File: src/rtl/rv32i_register_file.sv
// RV32I integer register file: two combinational read ports, one synchronous write port.
// x0 is hardwired to zero; asynchronous active-low reset clears every register.
module rv32i_register_file #(
  parameter int unsigned DATA_WIDTH = 32,
  parameter int unsigned ADDR_WIDTH = 5,
  parameter int unsigned NUM_REGS   = 32
) (
  input  logic                  clk,
  input  logic                  rst_n,
  input  logic [ADDR_WIDTH-1:0] reg1_addr,
  input  logic [ADDR_WIDTH-1:0] reg2_addr,
  input  logic [ADDR_WIDTH-1:0] regw_addr,
  input  logic [DATA_WIDTH-1:0] write_data,
  input  logic                  write_ena,
  output logic [DATA_WIDTH-1:0] reg1_data,
  output logic [DATA_WIDTH-1:0] reg2_data
);

  logic [DATA_WIDTH-1:0] regs_q [NUM_REGS];
  logic                  wr_en;

  // Writes to x0 are dropped here, so entry 0 only ever holds its reset value.
  assign wr_en = write_ena && (regw_addr != '0);

  always_ff @(posedge clk or negedge rst_n) begin
    if (!rst_n) begin
      regs_q <= '{default: '0};
    end else if (wr_en) begin
      regs_q[regw_addr] <= write_data;
    end
  end

  // No write-to-read bypass: forwarding is the pipeline's job.
  always_comb begin
    reg1_data = '0;
    if (reg1_addr != '0) begin
      reg1_data = regs_q[reg1_addr];
    end
  end

  always_comb begin
    reg2_data = '0;
    if (reg2_addr != '0) begin
      reg2_data = regs_q[reg2_addr];
    end
  end

endmodule

File: config.mk
export PLATFORM = asap7
export DESIGN_NAME = rv32i_register_file
export DESIGN_NICKNAME = d
export VERILOG_FILES = /design/src/rtl/rv32i_register_file.sv
export SDC_FILE = /design/constraint.sdc
export NUM_CORES = 2
export LEC_CHECK = 0
export BUFFER_PORTS_ARGS = -buffer_cell BUFx2_ASAP7_75t_R
export CAP_MARGIN = 10
export CORE_ASPECT_RATIO = 0.5
export CORE_UTILIZATION = 68
export CORNER = BC
export CTS_CLUSTER_SIZE = 40
export DETAILED_ROUTE_END_ITERATION = 8
export GPL_TIMING_DRIVEN = 0
export HOLD_SLACK_MARGIN = 6.0
export PLACE_DENSITY_LB_ADDON = 0.05
export SYNTH_ARGS = -nofsm -noshare
export SYNTH_HDL_FRONTEND = slang
export SYNTH_SLANG_ARGS = --single-unit
export TNS_END_PERCENT = 1
File: constraint.sdc
# times in ps, capacitances in fF
create_clock -name clk -period 480 [get_ports clk]
set_input_delay 72 -clock clk [delete_from_list [all_inputs] [get_ports clk]]
set_output_delay 72 -clock clk [all_outputs]
set_load 5 [all_outputs]
==> flow_results.xml <==
<?xml version="1.0" encoding="UTF-8"?>
<metrics>
  <group name="clock_network">
    <metric name="clockRootBuffer" unit="">BUFx16f</metric>
    <metric name="post_cts_resized" unit="">0</metric>
    <metric name="worstSkewPairLatency" unit="ps">79</metric>
    <metric name="cts_tree" unit="">done</metric>
    <metric name="clk_path_buf_depth" unit="">3</metric>
    <metric name="htree_levels" unit="">2</metric>
    <metric name="cts_inserted_buffers" unit="">45</metric>
    <metric name="clk_pin_slew_worst_paths" unit="ps">15</metric>
    <metric name="post_cts_hold_buffer_count" unit="">4</metric>
    <metric name="cts_num_sinks" unit="">992</metric>
    <metric name="cts.repair_timing.setup_buffer_count" unit="">0</metric>
  </group>
  <group name="cells_and_area">
    <metric name="antenna_cells_inserted" unit="">0</metric>
    <metric name="drive_above_1_share" unit="%">25.8</metric>
    <metric name="final_cell_count_no_fill" unit="">8437</metric>
    <metric name="largest_register_ffs" unit="">992</metric>
    <metric name="layout_top_registers" unit="">regs_q: 992 flops</metric>
    <metric name="area.growth.synth_to_final" unit="%">9.79</metric>
    <metric name="final_nets" unit="">8166</metric>
    <metric name="largest_register" unit="">regs_q</metric>
  </group>
  <group name="run_status">
    <metric name="outcome" unit="">complete, no violations</metric>
  </group>
  <group name="synthesis">
    <metric name="ys_ff_latch" unit="">992</metric>
    <metric name="synth_cell_types" unit="">26</metric>
    <metric name="synth_largest_area_cell" unit="">DFFASRHQNx1</metric>
    <metric name="synthesis.area" unit="um^2">906</metric>
    <metric name="yosys_warnings" unit="">1</metric>
    <metric name="synth_largest_type_area_fraction" unit="%">41.5</metric>
    <metric name="yosys-top-cells-area" unit="">DFFASRHQNx1 (41%), AO21x1 (11%), OA211x2 (10%)</metric>
    <metric name="post_synth_inst_count" unit="">6957</metric>
    <metric name="synth-seq-area-share" unit="%">41.5</metric>
    <metric name="synthesis.area_per_instance" unit="um^2">0.130</metric>
  </group>
  <group name="timing">
    <metric name="report.final.hold_viol_count" unit="">0</metric>
    <metric name="rsz0062_at_grt" unit="">no</metric>
    <metric name="report.final.slew_viol_count" unit="">0</metric>
    <metric name="post-route-min-period" unit="ps">432</metric>
    <metric name="max_slew.worst_pin.slew" unit="ps">311</metric>
    <metric name="headroom_to_the_max_slew_limit" unit="%">2.93</metric>
    <metric name="clock_skew" unit="ps">0</metric>
    <metric name="finalSetupTns" unit="ps">0</metric>
    <metric name="timing.final.setup_violations" unit="">0</metric>
    <metric name="max_clock_freq" unit="MHz">2310</metric>
    <metric name="timing.final.crit_share" unit="%">90.0</metric>
  </group>
  <group name="routing">
    <metric name="dr_vias_cell" unit="">9.86</metric>
    <metric name="post_drt_wl_per_cell" unit="um">4.41</metric>
    <metric name="drt_drc_violations_left" unit="">0</metric>
    <metric name="routed_wl" unit="um">37200</metric>
    <metric name="first_pass_iters" unit="">5</metric>
    <metric name="drtAntennaViolNets" unit="">0</metric>
    <metric name="num_vias" unit="">83200</metric>
    <metric name="wl_m4" unit="um">11400</metric>
    <metric name="drt_iter0_drc" unit="">3869</metric>
    <metric name="wl_m2" unit="um">8010</metric>
    <metric name="m3_wirelength" unit="um">14600</metric>
  </group>
  <group name="global_routing">
    <metric name="pin_count_of_the_biggest_net_entering_global_routing" unit="">112</metric>
    <metric name="grt_pass1_vias" unit="">65900</metric>
    <metric name="grt_pass1_wl" unit="um">48700</metric>
    <metric name="grt.overflow.total" unit="">0</metric>
    <metric name="track_usage" unit="%">28.6</metric>
  </group>
  <group name="critical_path">
    <metric name="worstPathRequired" unit="ps">408</metric>
    <metric name="worst_setup_path_end_kind" unit="">primary output</metric>
    <metric name="start_kind" unit="">input port</metric>
    <metric name="path_max_fanout" unit="">10</metric>
    <metric name="crit_type" unit="">input port to primary output</metric>
    <metric name="worst-endpoint-arrival" unit="ps">360</metric>
  </group>
  <group name="die">
    <metric name="rows" unit="">95</metric>
    <metric name="die_height" unit="um">27.8</metric>
    <metric name="io_pins" unit="">114</metric>
    <metric name="core_area" unit="mm^2">0.00132</metric>
    <metric name="width_of_the_die" unit="um">53.6</metric>
    <metric name="initial_utilization" unit="%">68.5</metric>
    <metric name="area_of_the_die" unit="mm^2">0.00149</metric>
  </group>
  <group name="worst_hold_path">
    <metric name="hold_path_class" unit="">input port to asynchronous set/reset pin</metric>
  </group>
  <group name="power">
    <metric name="irDropWorstVdd" unit="mV">4.76</metric>
    <metric name="power_report.internal_total" unit="uW">7180</metric>
    <metric name="total_switching_power" unit="uW">3860</metric>
    <metric name="share_clk_of_total_power" unit="%">23.8</metric>
    <metric name="comb_power_share" unit="%">32.8</metric>
    <metric name="cellLeakagePower" unit="uW">0.506</metric>
    <metric name="power-per-cell-area" unit="mW/mm^2">11100</metric>
    <metric name="power_frac_seq" unit="%">43.4</metric>
    <metric name="power_switching_share" unit="%">35.0</metric>
  </group>
  <group name="place">
    <metric name="placement.io_buffers" unit="">107</metric>
    <metric name="dpl.cell_count" unit="">8352</metric>
    <metric name="gp_congestion" unit="">0.763</metric>
    <metric name="detailedPlacementHpwl" unit="um">27700</metric>
  </group>
  <group name="run">
    <metric name="drv.max_cap_violation_count" unit="">0</metric>
  </group>
</metrics>
==> cells in the mapped netlist (all sizes together) <==
| cell type | n |
|---|---|
| AND2 | 195 |
| AO33 | 12 |
| DFFASRHQN | 992 |
| TIEHI | 1 |
| AND4 | 14 |
| AO32 | 31 |
| OAI21 | 5 |
| AND3 | 54 |
| AO22 | 5 |
| INV | 519 |
| AO221 | 68 |
| NAND2 | 808 |
| AO21 | 1175 |
| AOI221 | 52 |
| OR3 | 209 |
| NOR2 | 1030 |
| OR4 | 90 |
| AOI211 | 4 |
| OA21 | 152 |
| OR2 | 23 |
| OA211 | 805 |
| BUF | 713 |
==> power by group through the flow <==
stage / Clock, uW / Sequential (uW) / Combinational (uW)
floorplan: 0 / 4670 / 2890
global placement: 0 / 5030 / 3410
detailed placement: 0 / 4800 / 3470
CTS: 2560 / 4750 / 3480
global route: 2650 / 4810 / 3660
finish: 2630 / 4790 / 3620
==> critical path, cell delays in order <==
cell and delay (ps):
BUFx2 19, BUFx2 33, BUFx2 41, BUFx2 38, OA211x2 43, OA211x2 28, OR4x1 35, BUFx2 23
==> per-layer routing <==
layer  track usage, %  part of all wire (%)
M2               55.8                    22
M3               48.0                    39
M4               29.9                    31
M5               8.43                   5.6
M6               3.33                   3.0
M7                  0                 0.032
==> area by class of cell <==
| type | count | area [um^2] |
|---|---|---|
| Clock buffer | 64 | 22.8 |
| Fill cell | 7334 | 328 |
| Tap cell | 287 | 8.37 |
| Sequential cell | 992 | 376 |
| Timing Repair Buffer | 121 | 11.9 |
| Tie cell | 992 | 43.4 |
| Inverter | 519 | 22.7 |
| Buffer | 713 | 53.9 |
| Multi-Input combinational cell | 4732 | 454 |
| Clock inverter | 17 | 2.38 |
==> cell families after synthesis <==
kind of cell	after synthesis	synth area share, %
buf+inv	1232	8.46
other cells	1	0.00483
flops	992	41.5
simple gates	2423	23.6
compound gates	2309	26.5
==> final timing paths <==
| kind | from | end | slack (ps) | cells after the start |
|---|---|---|---|---|
| worst min-delay path | rst_n | regs_q[970] | 13 | 2 |
| worst max-delay path | reg1_addr[1] | reg1_data[14] | 48 | 8 |
| max in group asynchronous | rst_n | regs_q[217] | 57 | 6 |
| worst max register to register | regs_q[145] | regs_q[145] | 378 | 2 |
| min in group clk | write_data[17] | regs_q[17] | 17 | 2 |
| worst min register to register | regs_q[245] | regs_q[245] | 53 | 2 |
==> metrics by stage <==
stage                     cell area [um^2]  power (uW)  hold slack, ps  util, %  setup WS [ps]
after floorplan                        950        7560            50.9        -            170
after global placement                 966        8440            52.4     73.0           -998
after detailed placement               970        8270            52.4     73.3           72.1
after CTS                              995       10800            6.13     75.2           71.5
after global routing                   995       11100            14.0     75.2           62.5
final                                  995       11000            13.1     75.2           48.0
==> placed cells by master, fill, tap and decap left out, drive strengths merged <==
cell type	count
AO21	1175
NOR2	1030
DFFASRHQN	992
TIEHI	992
BUF	898
NAND2	808
OA211	805
INV	533
OR3	209
AND2	195
OA21	152
OR4	90
AO221	68
AND3	54
AOI221	52
AO32	31
OR2	23
AND4	14
AO33	12
AO22	5
OAI21	5
AOI211	4
CKINVDC	3
Note: power is estimated with default switching activity, not from simulation.
